$ cat src/rtl/rng_pkg.sv
// Shared types and constants for the RNG streaming controller.
// Optional build macro: RNG_VON_NEUMANN_EN (Von Neumann debiasing of accepted bits).
package rng_pkg;

    localparam int WORD_W         = 32;
    localparam int BYTES_PER_WORD = 4;

    typedef enum logic [1:0] {
        IDLE  = 2'd0,
        RUN   = 2'd1,
        FLUSH = 2'd2,
        DRAIN = 2'd3
    } rng_state_t;

    typedef struct packed {
        logic              tlast;
        logic [WORD_W-1:0] data;
    } fifo_entry_t;

    // A nonzero byte request shorter than one word still produces a single word.
    function automatic logic [29:0] send_words_of(input logic [31:0] bytes);
        if ((bytes[31:2] == 30'd0) && (bytes != 32'd0)) begin
            return 30'd1;
        end
        return bytes[31:2];
    endfunction

endpackage

$ cat src/rtl/rng_sync_fifo.sv
// First-word-fall-through word FIFO carrying {tlast, data} entries.
// A write while full is accepted only when a read frees a slot in the same cycle.
module rng_sync_fifo
    import rng_pkg::*;
#(
    parameter int FIFO_DEPTH = 16
) (
    input  logic        clk,
    input  logic        rst_n,
    input  logic        wr_en,
    input  fifo_entry_t wr_data,
    input  logic        rd_en,
    output fifo_entry_t rd_data,
    output logic        full,
    output logic        empty
);

    localparam int AW = $clog2(FIFO_DEPTH);

    fifo_entry_t    mem [FIFO_DEPTH];
    logic [AW-1:0]  wr_ptr;
    logic [AW-1:0]  rd_ptr;
    logic [AW:0]    count;
    logic           do_rd;
    logic           do_wr;

    assign full    = (count == (AW+1)'(FIFO_DEPTH));
    assign empty   = (count == '0);
    assign do_rd   = rd_en && !empty;
    assign do_wr   = wr_en && (!full || do_rd);
    assign rd_data = mem[rd_ptr];

    // Storage array; contents need no reset because empty gates the output.
    always_ff @(posedge clk) begin
        if (do_wr) begin
            mem[wr_ptr] <= wr_data;
        end
    end

    // Pointer and occupancy bookkeeping; pointers wrap naturally at the power-of-2 depth.
    always_ff @(posedge clk or negedge rst_n) begin
        if (!rst_n) begin
            wr_ptr <= '0;
            rd_ptr <= '0;
            count  <= '0;
        end else begin
            if (do_wr) begin
                wr_ptr <= wr_ptr + AW'(1);
            end
            if (do_rd) begin
                rd_ptr <= rd_ptr + AW'(1);
            end
            if (do_wr && !do_rd) begin
                count <= count + (AW+1)'(1);
            end else if (!do_wr && do_rd) begin
                count <= count - (AW+1)'(1);
            end
        end
    end

endmodule

$ cat src/rtl/rng_stream_ctrl.sv
// Packs decimated raw TRNG bits into 32-bit words and streams them over AXI4-Stream.
// Optional build macro: RNG_VON_NEUMANN_EN pairs accepted bits (01->0, 10->1, 00/11 dropped).
module rng_stream_ctrl
    import rng_pkg::*;
#(
    parameter int FIFO_DEPTH = 16,
    parameter int DEC_W      = 16
) (
    input  logic        AXIS_ACLK,
    input  logic        AXIS_ARESETN,
    input  logic        RNG_GO,
    input  logic        RNG_STOP,
    input  logic [31:0] RNG_SEND_BYTES,
    input  logic [31:0] RNG_DMA_BYTES,
    input  logic [31:0] RNG_PARAMETER,
    output logic        RNG_RUN,
    output logic        RNG_OVER,
    output logic [31:0] RNG_SENT_BYTES,
    output logic [31:0] RNG_STATS,
    input  logic        RAW_BIT,
    input  logic        RAW_VALID,
    output logic [31:0] M_AXIS_TDATA,
    output logic        M_AXIS_TVALID,
    input  logic        M_AXIS_TREADY,
    output logic        M_AXIS_TLAST
);

    rng_state_t        state;
    logic [29:0]       send_words;
    logic [29:0]       dma_words;
    logic [29:0]       word_cnt;
    logic [29:0]       pkt_cnt;
    logic [DEC_W-1:0]  dec_n;
    logic [DEC_W-1:0]  dec_cnt;
    logic [WORD_W-1:0] shifter;
    logic [WORD_W-1:0] word_data;
    logic [4:0]        bit_cnt;
    logic              word_ready;

    logic              dec_hit;
    logic              is_final;
    logic              tag;
    logic              completing;
    logic              sample_en;
    logic              accept;
    logic              pack_valid;
    logic              pack_bit;
    logic              pop;
    logic              push_room;
    logic              run_push;
    logic              flush_push;
    logic              fifo_wr;
    logic              fifo_full;
    logic              fifo_empty;
    fifo_entry_t       fifo_din;
    fifo_entry_t       fifo_dout;
    logic              unused_inputs;

    assign unused_inputs = ^{RNG_DMA_BYTES[1:0], RNG_PARAMETER};
    assign M_AXIS_TVALID = !fifo_empty;
    assign M_AXIS_TDATA  = fifo_dout.data;
    assign M_AXIS_TLAST  = fifo_dout.tlast;
    assign pop           = M_AXIS_TVALID && M_AXIS_TREADY;

`ifdef RNG_VON_NEUMANN_EN
    logic vn_have;
    logic vn_first;

    // Holds the first half of a Von Neumann pair; dropped on GO and on STOP.
    always_ff @(posedge AXIS_ACLK or negedge AXIS_ARESETN) begin
        if (!AXIS_ARESETN) begin
            vn_have  <= 1'b0;
            vn_first <= 1'b0;
        end else if ((state == IDLE) && RNG_GO) begin
            vn_have  <= 1'b0;
            vn_first <= 1'b0;
        end else if ((state == RUN) && RNG_STOP) begin
            vn_have  <= 1'b0;
        end else if (accept) begin
            vn_have <= !vn_have;
            if (!vn_have) begin
                vn_first <= RAW_BIT;
            end
        end
    end
`endif

    // Sampling qualifiers, packet tagging and FIFO write selection.
    always_comb begin
        dec_hit    = (dec_cnt == dec_n - DEC_W'(1));
        is_final   = (send_words != 30'd0) && (word_cnt + 30'd1 == send_words);
        tag        = ((dma_words != 30'd0) && (pkt_cnt + 30'd1 == dma_words)) || is_final;
        completing = (state == RUN) && word_ready && is_final;
        sample_en  = (state == RUN) && !RNG_STOP && !completing;
        accept     = sample_en && RAW_VALID && dec_hit;
`ifdef RNG_VON_NEUMANN_EN
        pack_valid = accept && vn_have && (vn_first != RAW_BIT);
        pack_bit   = vn_first;
`else
        pack_valid = accept;
        pack_bit   = RAW_BIT;
`endif
        run_push   = (state == RUN) && word_ready;
        push_room  = !fifo_full || pop;
        flush_push = (state == FLUSH) && (pkt_cnt != 30'd0) && !fifo_full;
        fifo_wr    = (run_push && push_room) || flush_push;
        fifo_din.tlast = flush_push ? 1'b1 : tag;
        fifo_din.data  = flush_push ? '0 : word_data;
    end

    // Controller FSM with run configuration, packing datapath and status registers.
    always_ff @(posedge AXIS_ACLK or negedge AXIS_ARESETN) begin
        if (!AXIS_ARESETN) begin
            state          <= IDLE;
            RNG_RUN        <= 1'b0;
            RNG_OVER       <= 1'b0;
            RNG_SENT_BYTES <= '0;
            RNG_STATS      <= '0;
            send_words     <= '0;
            dma_words      <= '0;
            word_cnt       <= '0;
            pkt_cnt        <= '0;
            dec_n          <= DEC_W'(1);
            dec_cnt        <= '0;
            shifter        <= '0;
            word_data      <= '0;
            bit_cnt        <= '0;
            word_ready     <= 1'b0;
        end else begin
            if (pop) begin
                RNG_SENT_BYTES <= RNG_SENT_BYTES + 32'(BYTES_PER_WORD);
            end
            case (state)
                IDLE: begin
                    if (RNG_GO) begin
                        state          <= RUN;
                        RNG_RUN        <= 1'b1;
                        send_words     <= send_words_of(RNG_SEND_BYTES);
                        dma_words      <= RNG_DMA_BYTES[31:2];
                        dec_n          <= (RNG_PARAMETER[DEC_W-1:0] == '0) ? DEC_W'(1)
                                                                          : RNG_PARAMETER[DEC_W-1:0];
                        RNG_SENT_BYTES <= '0;
                        RNG_STATS      <= '0;
                        RNG_OVER       <= 1'b0;
                        shifter        <= '0;
                        bit_cnt        <= '0;
                        dec_cnt        <= '0;
                        word_cnt       <= '0;
                        pkt_cnt        <= '0;
                        word_ready     <= 1'b0;
                    end
                end
                RUN: begin
                    if (sample_en && RAW_VALID) begin
                        dec_cnt <= dec_hit ? '0 : dec_cnt + DEC_W'(1);
                    end
                    if (pack_valid) begin
                        shifter <= {pack_bit, shifter[WORD_W-1:1]};
                        bit_cnt <= bit_cnt + 5'd1;
                        if (bit_cnt == 5'd31) begin
                            word_data <= {pack_bit, shifter[WORD_W-1:1]};
                        end
                        if (pack_bit && (RNG_STATS != 32'hFFFF_FFFF)) begin
                            RNG_STATS <= RNG_STATS + 32'd1;
                        end
                    end
                    word_ready <= pack_valid && (bit_cnt == 5'd31);
                    if (run_push) begin
                        word_cnt <= word_cnt + 30'd1;
                        pkt_cnt  <= tag ? 30'd0 : pkt_cnt + 30'd1;
                        if (!push_room) begin
                            RNG_OVER <= 1'b1;
                        end
                    end
                    if (completing) begin
                        state <= DRAIN;
                    end else if (RNG_STOP) begin
                        state   <= FLUSH;
                        shifter <= '0;
                        bit_cnt <= '0;
                    end
                end
                FLUSH: begin
                    if (pkt_cnt == 30'd0) begin
                        state <= DRAIN;
                    end else if (!fifo_full) begin
                        pkt_cnt <= 30'd0;
                        state   <= DRAIN;
                    end
                end
                DRAIN: begin
                    if (fifo_empty) begin
                        state   <= IDLE;
                        RNG_RUN <= 1'b0;
                    end
                end
                default: begin
                    state   <= IDLE;
                    RNG_RUN <= 1'b0;
                end
            endcase
        end
    end

    rng_sync_fifo #(
        .FIFO_DEPTH (FIFO_DEPTH)
    ) u_fifo (
        .clk     (AXIS_ACLK),
        .rst_n   (AXIS_ARESETN),
        .wr_en   (fifo_wr),
        .wr_data (fifo_din),
        .rd_en   (pop),
        .rd_data (fifo_dout),
        .full    (fifo_full),
        .empty   (fifo_empty)
    );

endmodule
$ cat config.mk
export PLATFORM = ihp-sg13g2
export DESIGN_NAME = rng_stream_ctrl
export DESIGN_NICKNAME = d
export VERILOG_FILES = /design/src/rtl/rng_pkg.sv /design/src/rtl/rng_sync_fifo.sv /design/src/rtl/rng_stream_ctrl.sv
export SDC_FILE = /design/constraint.sdc
export NUM_CORES = 1
export LEC_CHECK = 0
export ABC_AREA = 1
export BUFFER_PORTS_ARGS = -buffer_cell sg13g2_buf_1
export CORE_UTILIZATION = 47
export DETAILED_ROUTE_END_ITERATION = 8
export GPL_ROUTABILITY_DRIVEN = 1
export GPL_TIMING_DRIVEN = 0
export PLACE_DENSITY = 0.66
export SYNTH_ARGS = -nofsm -noshare
export SYNTH_HDL_FRONTEND = slang
export SYNTH_SLANG_ARGS = --single-unit
$ cat constraint.sdc
create_clock -name AXIS_ACLK -period 3.65 [get_ports AXIS_ACLK]
set_clock_uncertainty 0.2 [all_clocks]
set_input_delay 0.1825 -clock AXIS_ACLK [delete_from_list [all_inputs] [get_ports AXIS_ACLK]]
set_output_delay 0.1825 -clock AXIS_ACLK [all_outputs]
set_load 0.005 [all_outputs]
### Word level (Yosys, flattened, before mapping)

Memory sizes are Yosys's and may differ from the RTL's.
Cells that the tools add are included.

| operators by class | value |
|---|---|
| add/sub/neg operators | 11 |
| equality and inequality tests | 20 |
| multiplexer cells | 55 |
| reduce and logical (&&, ||, !) cells | 52 |

Operators with widths:

| cell | count |
|---|---|
| $mux W32 | 10 |
| $mux W30 | 8 |
| $pmux W32 S2 | 2 |
| $pmux W30 S3 | 1 |
| $reduce_bool A30 Y1 | 3 |
| $mux W16 | 4 |
| $add A30 B1 Y30 const B | 2 |
| $eq A30 B30 Y1 | 2 |
| $logic_not A30 Y1 | 2 |
| $pmux W30 S2 | 1 |
| $add A32 B1 Y32 const B | 1 |
| $add A32 B3 Y32 const B | 1 |
| $ne A32 B32 Y1 const B | 1 |
| $pmux W16 S2 | 1 |
| $reduce_bool A32 Y1 | 1 |
| $mux W5 | 6 |
| $logic_and A1 B1 Y1 | 19 |
| $add A16 B1 Y16 const B | 1 |
| $eq A16 B16 Y1 | 1 |
| $logic_not A16 Y1 | 1 |
| $sub A16 B1 Y16 const B | 1 |
| $mux W2 | 6 |
| $ne A2 B2 Y1 const B | 6 |
| $reduce_and A3 Y1 | 4 |
| other kinds (22) | 53 |

| word-level totals | value |
|---|---|
| flip-flop bits (word level) | 303 |
| RAM bits | 528 |
| input port bits | 103 |
| output and inout port bits | 100 |
| logic and storage cells | 157 |
| memories | 1 |

Memory list:

| memory | words | bits a word | read ports | clocked after Yosys merged registers in | wr ports | RTL line | source |
|---|---|---|---|---|---|---|---|
| u_fifo.mem | 16 | 33 | 1 | 0 | 1 | rng_sync_fifo.sv:20 | `fifo_entry_t mem [FIFO_DEPTH];` |

### Longest topological paths before layout

Gate-level depths: netlist of run 1.

| depth | value |
|---|---|
| depth after elaboration | 12 |
| mapped depth | 38 |
| mapped depth without buffers | 36 |

### Modules after synthesis

From an unflattened synthesis of run 1, not the netlist that was laid out.

| second synthesis, totals | value |
|---|---|
| cell total of the unflattened synthesis | 4630 |
| area total of the unflattened synthesis | 74385.3 µm² |

By module, submodules not included:

| module | times used | cells an instance | area an instance (µm²) | seq. area each (µm²) |
|---|---|---|---|---|
| rng_sync_fifo | 1 | 2733 | 45287.9 | 26502.9 |
| rng_stream_ctrl | 1 | 1897 | 29097.4 | 14059.8 |

### Worst setup path before layout of run 1

OpenSTA, ideal clock, no wires.

| timing path | value |
|---|---|
| kind | flip-flop to flip-flop |
| start | reg pkt_cnt[0] |
| end | mem u_fifo.mem[6][32] (netlist name) |
| library setup time | 0.118 ns |
| arrival time | 3.016 ns |
| required time | 3.332 ns |
| path slack | 0.316 ns |
| cell stages (with the launch flop) | 32 |
| path buffers | 3 |
| period minus slack after synthesis | 3.334 ns |
| cell sequence | dfrbpq_1 > buf_8 > nand3_1 > nor2_2 > nand4_1 > nor4_2 > nand2_2 > nor2_1 > nand2_2 > nor2b_1 > nand2_2 > nor2b_2 > nand2_2 > nor2_1 > nand2_1 > nor2_1 > nand2_1 > nor2_2 > nand2_1 > nor2_2 > and2_1 > nand2_2 > nor2_1 > nand3_1 > xor2_1 > xor2_1 > nand3_1 > nand3_1 > buf_8 > buf_16 > nand2b_1 > nand2_2 |

| on the way | value |
|---|---|
| longest elaborated chain between the ends | 7 |
| elaborated cells between the ends (all ways) | 12 |
| those cells by class | add/sub (1); eq/ne (1); mux (3); reduce/logical (7) |

Ends and longest elaborated chain:

| element | RTL line | source |
|---|---|---|
| start, declared | rng_stream_ctrl.sv:32 | `logic [29:0] pkt_cnt;` |
| start signal, assigned | rng_stream_ctrl.sv:170 | `pkt_cnt <= tag ? 30'd0 : pkt_cnt + 30'd1;` |
| branches (longest 7 deep; another with $add A30 B1 Y30) | -- |  |
| end, declared | rng_sync_fifo.sv:20 |  |

Parallel ways; which one is timed is not known.

### Worst setup path in the final report of run 1

| timing path | value |
|---|---|
| start | reg word_cnt[1] |
| end | reg RNG_STATS[11] |

| on the way | value |
|---|---|
| longest elaborated chain between the ends | 10 |

Ends and longest elaborated chain:

| element | RTL line | source |
|---|---|---|
| start, declared | rng_stream_ctrl.sv:31 | `logic [29:0] word_cnt;` |
| start signal, assigned | rng_stream_ctrl.sv:169 | `word_cnt <= word_cnt + 30'd1;` |
| $add A30 B1 Y30 | rng_stream_ctrl.sv:91 | `is_final = (send_words != 30'd0) && (word_cnt + 30'd1 == send_words);` |
| $eq A30 B30 Y1 | rng_stream_ctrl.sv:91 |  |
| $logic_and A1 B1 Y1 | rng_stream_ctrl.sv:91 |  |
| $logic_and A1 B1 Y1 | rng_stream_ctrl.sv:93 | `completing = (state == RUN) && word_ready && is_final;` |
| $logic_not A1 Y1 | rng_stream_ctrl.sv:94 | `sample_en = (state == RUN) && !RNG_STOP && !completing;` |
| $logic_and A1 B1 Y1 | rng_stream_ctrl.sv:94 |  |
| $logic_and A1 B1 Y1 (2 in a row) | rng_stream_ctrl.sv:95 | `accept = sample_en && RAW_VALID && dec_hit;` |
| $ne A2 B2 Y1 (no source line) | -- |  |
| $reduce_and A4 Y1 (no source line) | -- |  |
| end signal, assigned | rng_stream_ctrl.sv:164 | `RNG_STATS <= RNG_STATS + 32'd1;` |
| end, declared | rng_stream_ctrl.sv:19 | `output logic [31:0] RNG_STATS,` |

Every way passes these cells.
A chain may end at the register's enable or synchronous reset.

==> results of run 1 <==
==> what timing repair did <==
action | in CTS | in global routing
hold buffers | 80 | 1
endpoints found under the setup margin | 171 | 281
endpoints found under the hold margin | 86 | 1
pin swaps | 28 | 69
resized for setup | 81 | 169
setup buffers | 50 | 90
==> stage by stage <==
step	instance area, um2	instances	TNS (ns)
2_1_floorplan	78200	4727	0
5_1_grt	91400	5557	-20.99
4_1_cts	89700	5476	0
6_report	91400	5557	0
3_5_place_dp	81800	5217	-60.08
3_3_place_gp	79500	4909	-1224.03
==> worst paths after layout <==
check / cells past startpoint / slack [ns] / end / from
worst max-delay path: 38 / 0.01 / RNG_STATS[11] / word_cnt[1]
worst min-delay path: 2 / 0.08 / word_data[5] / word_data[5]
worst min register to register: 2 / 0.08 / word_data[5] / word_data[5]
max in group asynchronous: 6 / 2.18 / send_words[1] / AXIS_ARESETN
worst max register to register: 38 / 0.01 / RNG_STATS[11] / word_cnt[1]
min in group asynchronous: 3 / 0.20 / u_fifo.rd_ptr[2] / AXIS_ARESETN
==> where the power goes <==
group	internal (uW)	switching (uW)	total (uW)
sequential	13500	378	13900
clock	5130	2770	7900
combinational	2340	5200	7550
total	21000	8350	29300
==> registers in the layout, indices dropped and copies added (netlist names) <==
register	count
u_fifo.mem	528
u_fifo.count	5
u_fifo.wr_ptr	4
dec_n	16
dec_cnt	16
word_ready	1
RNG_STATS	32
state	2
RNG_RUN	1
shifter	31
dma_words	30
send_words	30
RNG_SENT_BYTES	30
bit_cnt	5
word_data	32
RNG_OVER	1
pkt_cnt	30
u_fifo.rd_ptr	4
word_cnt	30
==> layer usage <==
metal | vias up | track usage (%) | wire length (um)
Metal5 | - | 0.249 | 1720
Metal4 | 116 | 2.28 | 20600
Metal3 | 1834 | 23.6 | 96500
Metal2 | 16375 | 32.0 | 95200
Metal1 | 16890 | - | -
==> final cells by class <==
| type | count | area [um2] | share of cell area (%) |
|---|---|---|---|
| sequential | 828 | 40600 | 44.4 |
| multi-input combinational | 2663 | 28400 | 31.1 |
| timing repair buffer | 705 | 6780 | 7.41 |
| clock buffer | 129 | 5850 | 6.40 |
| buffer | 349 | 3960 | 4.33 |
| tie | 530 | 3850 | 4.21 |
| inverter | 352 | 1980 | 2.16 |
| clock inverter | 1 | 10.9 | 0.0119 |
==> cells in the final DEF (no fill, tap or decap), types with 174 or more instances in the layout <==
| master | synthesis | routed |
|---|---|---|
| nand3_1 | 174 | 174 |
| dfrbpq_1 | 828 | 823 |
| mux2_1 | 427 | 427 |
| a21oi_1 | 373 | 369 |
| inv_1 | 346 | 342 |
| o21ai_1 | 370 | 370 |
| tiehi | 1 | 528 |
| buf_1 | 279 | 829 |
| nand2_1 | 442 | 408 |
| nor2_1 | 290 | 270 |
==> kinds of logic after synthesis <==
kind of cell           share of synthesized area (%)
flip-flops                                      54.5
AO/OA/AOI/OAI                                   10.9
other                                         0.0195
multiplexers                                    10.4
buffers and inverters                           7.67
AND/OR/NAND/NOR                                 14.3
XOR/XNOR                                        2.17
==> tightest hold or removal path, cell delays in order, from the launching register on <==
cell      delay (ns)
dfrbpq_1        0.17
nand2_1         0.04
o21ai_1         0.04
==> impl_results.md, run 1 <==
- Util after Layout: 58.5%
- Grt total ovfl: 0
- Final WL: 214 mm
- DR WL/cell: 38.5 um
- Post-synth top area share: 54.5%
- Crit end category: flip-flop
- Max incr delay on CP: 0.19 ns
- Later-pin clock latency in the skew report: 0.36 ns
- Crit Path Class: reg -> reg
- Top delay family on crit path: simple AND/OR/NAND/NOR gates
- Initial Util: 47.6%
- CTS Buf Count: 121
- Fillers: 7990
- Setup Viol. Count Final: 0
- Unrepaired setup endpoints after global routing: yes
- First-pass GRT wire length: 295 mm
- DR DRC count: 0
- Status: complete, but fails checks
- GPL Wtd Cong: 0.527
- Maximum vdd ir drop: 6.07 mV
- Core ar.: 156000 um2
- Class of the worst hold path: reg -> reg
- Via count: 35215
- Largest net degree at the start of global routing: 17
- Predominant post-synthesis flop cell: dfrbpq_1
- Vias per cell: 6.34
- LEAKAGE: 4.67 uW
- Critical path's slowest cell: dfrbpq_2
- Final cycle utilization of the critical path: 99.7%
- Site Rows: 104
- Final Max Tran Viols: 0
- Horiz. Die Dim: 433 um
- Max-fanout violation count: 1
- Min Tclk post-route: 3.64 ns
- Global-route usage over all layers: 14.3%
- Die Y: 433 um
- Top cells by count, synth: dfrbpq_1 (828), nand2_1 (442), mux2_1 (427)
- Synthesized instance count: 4199
- CP startpoint kind: flip-flop
- WHS: 0.0843 ns
- Initial drt markers: 3119
- Max cap viols: 0
- Synthesized flop and latch total: 828
- Unique masters post-synth: 40
- Antenna violations before repair: 1
- Largest fanout on the critical path: 8
- WP data required: 3.68 ns
- Top cells by area, synth: dfrbpq_1 (55%), mux2_1 (10%), a21oi_1 (4.6%), o21ai_1 (4.5%), nand2_1 (4.3%)
- Most used cell, CP: buf_1
- Fmax: 275 MHz
- Synthesized area per cell: 17.7 um2
- # H-tree levels: 4
- Post-DP HPWL: 162 mm
- Post-synthesis sequential area ratio: 54.5%
- Tot Pwr: 29300 uW
- # clock sinks: 828
- Die ar.: 187000 um2
- Port Buffer Count: 182
- Vias in the first global route: 34250
- Count leader, synth: dfrbpq_1
- CTS tree: built
- Final nets: 5653
- Least-Margin Pin Slew: 0.549 ns
- Area grow syn2layout: 23.0%
- Arr. time, crit path: 3.67 ns
- Tap Cells: 0
- Share of layout cells above drive strength 1: 8.49%
- YS warnings: 1
- Pwr dens: 320 nW/um2
- # diodes: 0
- Drt pass-1 iters: 5
- Dominant cell type by area after synthesis: dfrbpq_1
- Max-slew headroom: 78.1%
- Clock root cell: buf_16
- Antenna Nets Post-Route: 0
- Final Hold Fails: 0
- I/O pins: 203
- Fin worst setup slack: 0.0108 ns
- Clk pin slew, worst setup/hold paths: 0.02 ns
- Max clock buf depth: 3
- Failing checks: max-fanout violations
- Buf+Inv Stages, Crit Path: 16
- Cell area after synthesis: 74400 um2
- Pre-CTS setup slack: -0.654 ns
Note: power is estimated with default switching activity, not from simulation.
==> run 2, diff against run 1 <==
--- a/config.mk
+++ b/config.mk
@@ -6,7 +6,8 @@
 export NUM_CORES = 1
 export LEC_CHECK = 0
 export ABC_AREA = 1
-export BUFFER_PORTS_ARGS = -buffer_cell sg13g2_buf_1
+export BUFFER_PORTS_ARGS = -buffer_cell sg13g2_buf_2
+export CORE_ASPECT_RATIO = 1.2
 export CORE_UTILIZATION = 47
 export DETAILED_ROUTE_END_ITERATION = 8
 export GPL_ROUTABILITY_DRIVEN = 1
==> constraint.sdc (replaced) <==
create_clock -name AXIS_ACLK -period 4.58 [get_ports AXIS_ACLK]
set_clock_uncertainty 0.2 [all_clocks]
set_input_delay 0.229 -clock AXIS_ACLK [delete_from_list [all_inputs] [get_ports AXIS_ACLK]]
set_output_delay 0.229 -clock AXIS_ACLK [all_outputs]
set_load 0.005 [all_outputs]
==> impl_results.md, run 2 (same netlist as run 1, synthesis figures left out) <==
- Status: complete, but fails checks (unchanged)
- Failing checks: max-fanout violations (unchanged)
- Grt total ovfl: 0 (unchanged)
- First-pass GRT wire length: 292 mm (was 295 mm)
- Final Instance Count excl. Fillers: 5434 (was 5557)
- I/O pins: 203 (unchanged)
- Multi-input logic area: 28100 um2 (was 28400 um2)
- Worst reg-to-reg setup slack: 0.43 ns (was 0.01 ns)
- Drt pass-1 iters: 5 (unchanged)
- Share of layout cells above drive strength 1: 9.24% (was 8.49%)
- Register area: 40600 um2 (about the same)
- Most frequent cells in the layout: dfrbpq_1 (828), buf_1 (591), tiehi (528), nand2_1 (442), mux2_1 (427) (was buf_1 (829), dfrbpq_1 (823), tiehi (528), mux2_1 (427), nand2_1 (408))
- Max-slew headroom: 75.3% (was 78.1%)
- Reg2reg end: RNG_STATS[25] (was RNG_STATS[11])
- Setup_tns: 0 ns (unchanged)
- CTS tree: built (unchanged)
- # H-tree levels: 4 (unchanged)
- Antenna Nets Post-Route: 0 (unchanged)
- Maximum vdd ir drop: 7.08 mV (was 6.07 mV)
- Placed cell areas: 82100 um2 (was 81800 um2)
- Least-Margin Pin Slew: 0.619 ns (was 0.549 ns)
- Clock root cell: buf_16 (unchanged)
- Biggest registers after layout: u_fifo.mem x528, RNG_STATS x32, word_data x32 (unchanged)
- Buf+Inv Stages, Crit Path: 6 (was 16)
- Core ar.: 156000 um2 (about the same)
- Post-Place Cells: 5219 (was 5217)
- Pwr dens: 259 nW/um2 (was 320 nW/um2)
- Class of the worst hold path: reg -> reg (unchanged)
- Metal2 WL: 96.8 mm (was 95.2 mm)
- Min Tclk post-route: 4.15 ns (was 3.64 ns)
- Tap Cells: 0 (unchanged)
- Setup Viol. Count Final: 0 (unchanged)
- Fin worst setup slack: 0.428 ns (was 0.0108 ns)
- Initial drt markers: 3150 (was 3119)
- WL Metal4: 26.0 mm (was 20.6 mm)
- # diodes: 0 (unchanged)
- Max incr delay on CP: 0.23 ns (was 0.19 ns)
- Final cycle utilization of the critical path: 90.6% (was 99.7%)
- Final Hold Fails: 0 (unchanged)
- Max reg flops: 528 (unchanged)
- Final nets: 5530 (was 5653)
- Die ar.: 187000 um2 (about the same)
- Arr. time, crit path: 4.18 ns (was 3.67 ns)
- Fmax: 241 MHz (was 275 MHz)
- Antenna violations before repair: 3 (was 1)
- Die Y: 471 um (was 433 um)
- Site Rows: 114 (was 104)
- Pre-CTS setup slack: 0.335 ns (was -0.654 ns)
- CP startpoint kind: flip-flop (unchanged)
- Fin area: 89300 um2 (was 91400 um2)
- Worst hold path depth: 1 (was 2)
- Post-DP HPWL: 163 mm (was 162 mm)
- Initial Util: 47.6% (about the same)
- Via count: 34881 (was 35215)
- Vias per cell: 6.42 (was 6.34)
- Final WL: 211 mm (was 214 mm)
- WP data required: 4.61 ns (was 3.68 ns)
- Fillers: 8039 (was 7990)
- Horiz. Die Dim: 398 um (was 433 um)
- Largest fanout on the critical path: 8 (unchanged)
- Max-fanout violation count: 1 (unchanged)
- GPL Wtd Cong: 0.526 (was 0.527)
- LEAKAGE: 4.78 uW (was 4.67 uW)
- CTS Buf Count: 121 (unchanged)
- Port Buffer Count: 182 (unchanged)
- # clock sinks: 828 (unchanged)
- Critical path's slowest cell: buf_1 (was dfrbpq_2)
- Area grow syn2layout: 20.1% (was 23.0%)
- Largest Register: u_fifo.mem (unchanged)
- Reg2Reg Depth: 38 (unchanged)
- Global-route usage over all layers: 14.3% (about the same)
- Largest net degree at the start of global routing: 17 (unchanged)
- Most common cell after layout, fill and taps aside: dfrbpq_1 (was buf_1)
- Top delay family on crit path: simple AND/OR/NAND/NOR gates (unchanged)
- R2r startpoint: RNG_STATS[1] (was word_cnt[1])
- Later-pin clock latency in the skew report: 0.36 ns (about the same)
- Hold Path Sink: u_fifo.count[4] (was word_data[5])
- Unrepaired setup endpoints after global routing: no (was yes)
- Max cap viols: 0 (unchanged)
- Final Max Tran Viols: 0 (unchanged)
- Routed wl Metal3: 87.2 mm (was 96.5 mm)
- Crit Path Class: reg -> reg (unchanged)
- Hold_sp: u_fifo.count[4] (was word_data[5])
- Crit end category: flip-flop (unchanged)
- DR WL/cell: 38.8 um (was 38.5 um)
- Vias in the first global route: 33571 (was 34250)
- Clk pin slew, worst setup/hold paths: 0.03 ns (was 0.02 ns)
- DR DRC count: 0 (unchanged)
- Max clock buf depth: 3 (unchanged)
==> run 2: changes by cell type in the layout (fill, tap and decap cells not counted), moves of 22 or more <==
cell / change
nand2_2: -34
buf_8: -22
buf_1: -238
nand2_1: +34
buf_2: +156
==> run 2: metrics by stage <==
| stage | total power, uW | hold WS, ns | util [%] |
|---|---|---|---|
| 2_1_floorplan | 13800 | 0.0602 | - |
| 3_3_place_gp | 16200 | 0.0751 | 51.1 |
| 3_5_place_dp | 16700 | 0.0770 | 52.6 |
| 4_1_cts | 23000 | 0.0169 | 57.2 |
| 5_1_grt | 23800 | 0.0480 | 57.2 |
| 6_report | 23100 | 0.0827 | 57.2 |
==> run 2: worst max-delay path by stage <==
stage | slack [ns] | cells after the start | startpoint | to
final | 0.43 | 38 | RNG_STATS[1] | RNG_STATS[25]
after CTS | 0.31 | 30 | pkt_cnt[0] | pkt_cnt[17]
after detailed placement | 0.33 | 30 | pkt_cnt[0] | pkt_cnt[17]
after global routing | 0.001 | 32 | pkt_cnt[0] | pkt_cnt[17]
after global placement | 0.02 | 1 | AXIS_ARESETN | pkt_cnt[17]
after floorplan | 1.25 | 31 | pkt_cnt[0] | u_fifo.mem[6][32]
==> run 2: what timing repair did <==
action                                  4_1_cts  5_1_grt
endpoints found under the setup margin        0       44
hold endpoints to repair                     85        0
hold buffers                                 80        0
setup buffers                                 0        5
resized for setup                             0        4
==> run 2: final cells by class <==
type / instances / share of cell area (%)
clock buffers: 129 / 6.55
inverters: 352 / 2.18
flip-flops and latches: 828 / 45.4
multi-input cells: 2663 / 31.5
clock inverters: 1 / 0.0122
plain buffers: 354 / 4.21
tie cells: 530 / 4.31
repair buffers: 577 / 5.88
==> run 2: metal layers <==
metal	global-route usage (%)	part of all wire (%)	vias to the layer above
Metal1	-	-	16669
Metal2	34.1	46	16237
Metal3	21.5	41	1888
Metal4	3.06	12	87
Metal5	0.0997	0.52	-
==> run 2: report_power, final <==
group / internal, uW / switching, uW
clock network: 4090 / 2220
registers: 10700 / 293
logic: 1730 / 4050
total: 16600 / 6560
==> run 3, diff against run 2 <==
--- a/config.mk
+++ b/config.mk
@@ -5,7 +5,7 @@
 export SDC_FILE = /design/constraint.sdc
 export NUM_CORES = 1
 export LEC_CHECK = 0
-export ABC_AREA = 1
+export ABC_AREA = 0
 export BUFFER_PORTS_ARGS = -buffer_cell sg13g2_buf_2
 export CORE_ASPECT_RATIO = 1.2
 export CORE_UTILIZATION = 47
==> impl_results.md, run 3 <==
- Status: complete, but fails checks (unchanged)
- Failing checks: max-fanout violations (unchanged)
- # diodes: 0 (unchanged)
- Vias per cell: 6.38 (was 6.42)
- Largest net degree at the start of global routing: 17 (unchanged)
- Core ar.: 161000 um2 (was 156000 um2)
- Biggest registers after layout: u_fifo.mem x528, RNG_STATS x32, word_data x32 (unchanged)
- Die Y: 475 um (was 471 um)
- Largest fanout on the critical path: 8 (unchanged)
- GPL Wtd Cong: 0.533 (was 0.526)
- Synthesized area per cell: 18.7 um2 (was 17.7 um2)
- Clk pin slew, worst setup/hold paths: 0.03 ns (about the same)
- Class of the worst hold path: reg -> reg (unchanged)
- # clock sinks: 828 (unchanged)
- YS warnings: 1 (unchanged)
- I/O pins: 203 (unchanged)
- Count leader, synth: dfrbpq_1 (unchanged)
- Crit-path cells: buf_8 > buf_1 > nand4_1 > buf_4 > nor4_2 > buf_8 > nand4_1 > mux2_1 > or2_1 > nor4_2 > buf_8 > buf_1 > nand2_2 > buf_4 > buf_4 > buf_1 > nand4_1 > nand3_1 > dlygate4sd3_1
- Top cells by count, synth: dfrbpq_1 (828), nand2_1 (731), o21ai_1 (632) (was dfrbpq_1 (828), nand2_1 (442), mux2_1 (427))
- DR DRC count: 0 (unchanged)
- Predominant post-synthesis flop cell: dfrbpq_1 (unchanged)
- Antenna violations before repair: 0 (was 3)
- Area grow syn2layout: 20.0% (was 20.1%)
- Comb pwr share: 25.2% (was 25.0%)
- Max cap viols: 0 (unchanged)
- Top cells by area, synth: dfrbpq_1 (53%), mux4_1 (8.3%), o21ai_1 (7.6%), nand2_1 (7.0%), buf_1 (3.0%) (was dfrbpq_1 (55%), mux2_1 (10%), a21oi_1 (4.6%), o21ai_1 (4.5%), nand2_1 (4.3%))
- WP data required: 4.63 ns (was 4.61 ns)
- Fillers: 8414 (was 8039)
- Unrepaired setup endpoints after global routing: no (unchanged)
- Unique masters post-synth: 38 (was 40)
- Fmax: 280 MHz (was 241 MHz)
- Drt pass-1 iters: 5 (unchanged)
- Later-pin clock latency in the skew report: 0.36 ns (about the same)
- Antenna Nets Post-Route: 0 (unchanged)
- Share of layout cells above drive strength 1: 9.77% (was 9.24%)
- Tot Pwr: 23300 uW (was 23100 uW)
- Least-Margin Pin Slew: 0.594 ns (was 0.619 ns)
- Crit Path Class: reg -> reg (unchanged)
- Final nets: 5418 (was 5530)
- Largest family of logic cells by synthesized area: simple AND/OR/NAND/NOR gates (unchanged)
- Initial Util: 47.2% (was 47.6%)
- Horiz. Die Dim: 402 um (was 398 um)
- Compound-gate portion of the synthesized area: 9.90% (was 10.9%)
- Worst reg-to-reg setup slack: 1.01 ns (was 0.43 ns)
- # resized after CTS: 0 (unchanged)
- Crit end category: flip-flop (unchanged)
- Most frequent cells in the layout: dfrbpq_1 (828), nand2_1 (731), buf_1 (652), o21ai_1 (632), tiehi (528) (was dfrbpq_1 (828), buf_1 (591), tiehi (528), nand2_1 (442), mux2_1 (427))
- Pwr dens: 256 nW/um2 (was 259 nW/um2)
- Die ar.: 191000 um2 (was 187000 um2)
- Tap Cells: 0 (unchanged)
- Global-route usage over all layers: 11.8% (was 14.3%)
- Vias in the first global route: 33667 (was 33571)
- CTS tree: built (unchanged)
- Critical path's slowest cell: dlygate4sd3_1 (was buf_1)
- Final WL: 177 mm (was 211 mm)
- # H-tree levels: 4 (unchanged)
- CTS Buf Count: 121 (unchanged)
- Synthesized flop and latch total: 828 (unchanged)
- CP startpoint kind: flip-flop (unchanged)
- Simple-Gate Fraction of Synth Area: 16.5% (was 14.3%)
- Sw Pwr: 5350 uW (was 6560 uW)
- Synthesized instance count: 4060 (was 4199)
- Cell area after synthesis: 75900 um2 (was 74400 um2)
- Final Instance Count excl. Fillers: 5322 (was 5434)
- Arr. time, crit path: 3.62 ns (was 4.18 ns)
- Final Hold Fails: 0 (unchanged)
- WHS: 0.0798 ns (was 0.0827 ns)
- Post-Place Cells: 5109 (was 5219)
- LEAKAGE: 4.91 uW (was 4.78 uW)
- Most common cell after layout, fill and taps aside: dfrbpq_1 (unchanged)
- CTS Hold Buffers Added: 83 (was 80)
- Dominant cell type by area after synthesis: dfrbpq_1 (unchanged)
- Final cycle utilization of the critical path: 78.0% (was 90.6%)
- Clock root cell: buf_16 (unchanged)
- Max-fanout violation count: 1 (unchanged)
- Reg power frac: 47.9% (was 47.7%)
- Max reg flops: 528 (unchanged)
- Maximum vdd ir drop: 13.1 mV (was 7.08 mV)
- Mux cell area share after synthesis: 11.2% (was 10.4%)
- Site Rows: 116 (was 114)
- Largest Register: u_fifo.mem (unchanged)
- Grt total ovfl: 0 (unchanged)
- Final Max Tran Viols: 0 (unchanged)
- Min Tclk post-route: 3.57 ns (was 4.15 ns)
- DR WL/cell: 33.2 um (was 38.8 um)
- Setup Viol. Count Final: 0 (unchanged)
- Via count: 33952 (was 34881)
- Sw frac: 22.9% (was 28.4%)
- Max-slew headroom: 76.3% (was 75.3%)
- Post-synthesis sequential area ratio: 53.5% (was 54.5%)
- Post-synth top area share: 53.5% (was 54.5%)
- Max clock buf depth: 3 (unchanged)
- Port Buffer Count: 180 (was 182)
- Post-DP HPWL: 140 mm (was 163 mm)
- First-pass GRT wire length: 260 mm (was 292 mm)
- Setup repair bufs after CTS: 0 (unchanged)
- XOR/XNOR Fraction of Synth Area: 2.14% (was 2.17%)
- Initial drt markers: 2150 (was 3150)
- Clk pwr share: 26.9% (was 27.3%)
- Internal power component: 18000 uW (was 16600 uW)
- Max incr delay on CP: 0.38 ns (was 0.23 ns)
==> run 3: changes by cell type in the layout (fill, tap and decap cells not counted), sizes merged, moves of 166 or more <==
cell   change
mux4     +166
a21oi    -336
mux2     -306
nand2    +254
inv      -259
buf      +175
o21ai    +262
nor2     -203
==> run 3: metrics by stage <==
| step | setup TNS [ns] | cell area (um2) | setup WS (ns) | util (%) |
|---|---|---|---|---|
| after floorplan | 0 | 79700 | 2.34 | - |
| after detailed placement | 0 | 83800 | 1.08 | 52.2 |
| after global routing | 0 | 91000 | 0.784 | 56.7 |
| after CTS | 0 | 91000 | 1.01 | 56.7 |
| final | 0 | 91000 | 1.01 | 56.7 |
| after global placement | -0.984 | 81300 | -0.0355 | 50.6 |
==> run 3: final timing paths <==
path                                   start  cells past startpoint                end
min in group asynchronous       AXIS_ARESETN                      3       dma_words[9]
max                              word_cnt[2]                     19         bit_cnt[4]
min                        u_fifo.mem[2][26]                      2  u_fifo.mem[2][26]
max in group asynchronous       AXIS_ARESETN                      6     send_words[20]
min reg2reg                u_fifo.mem[2][26]                      2  u_fifo.mem[2][26]
max reg2reg                      word_cnt[2]                     19         bit_cnt[4]
==> run 3: worst max-delay path: cells and delay by family, from the launching register on <==
family,cells,cell delay [ns]
buffers and inverters,10,1.61
AND/OR/NAND/NOR,8,1.27
flip-flops,1,0.18
multiplexers,1,0.17
==> run 3: final cells by class <==
| type | count | area [um2] | share of cell area, % |
|---|---|---|---|
| repair buffers | 604 | 5460 | 6.00 |
| tie cells | 530 | 3850 | 4.23 |
| multi-input cells | 2632 | 30200 | 33.2 |
| plain buffers | 505 | 4580 | 5.03 |
| inverters | 93 | 506 | 0.556 |
| clock inverters | 1 | 10.9 | 0.0120 |
| flip-flops and latches | 828 | 40600 | 44.6 |
| clock buffers | 129 | 5850 | 6.43 |
==> run 3: cell families (layout without fill, tap and decap cells) <==
logic type	after synthesis	in the layout
AO/OA/AOI/OAI	782	782
XOR/XNOR	112	112
buffers and inverters	598	1332
flip-flops	828	828
multiplexers	287	287
other	2	530
AND/OR/NAND/NOR	1451	1451
==> run 3: layer usage <==
layer / wire length [um] / track usage, % / part of all wire, %
Metal4: 9830 / 0.565 / 5.6
Metal5: 114 / 0 / 0.065
Metal3: 71500 / 17.2 / 40
Metal2: 95100 / 30.8 / 54
==> run 3: power groups by stage <==
stage,sequential [uW],clock [uW],combinational [uW]
6_report,11200,6280,5870
5_1_grt,11200,6560,6270
4_1_cts,11200,6300,5840
3_5_place_dp,11200,0,5780
3_3_place_gp,11300,0,5440
2_1_floorplan,11100,0,4260
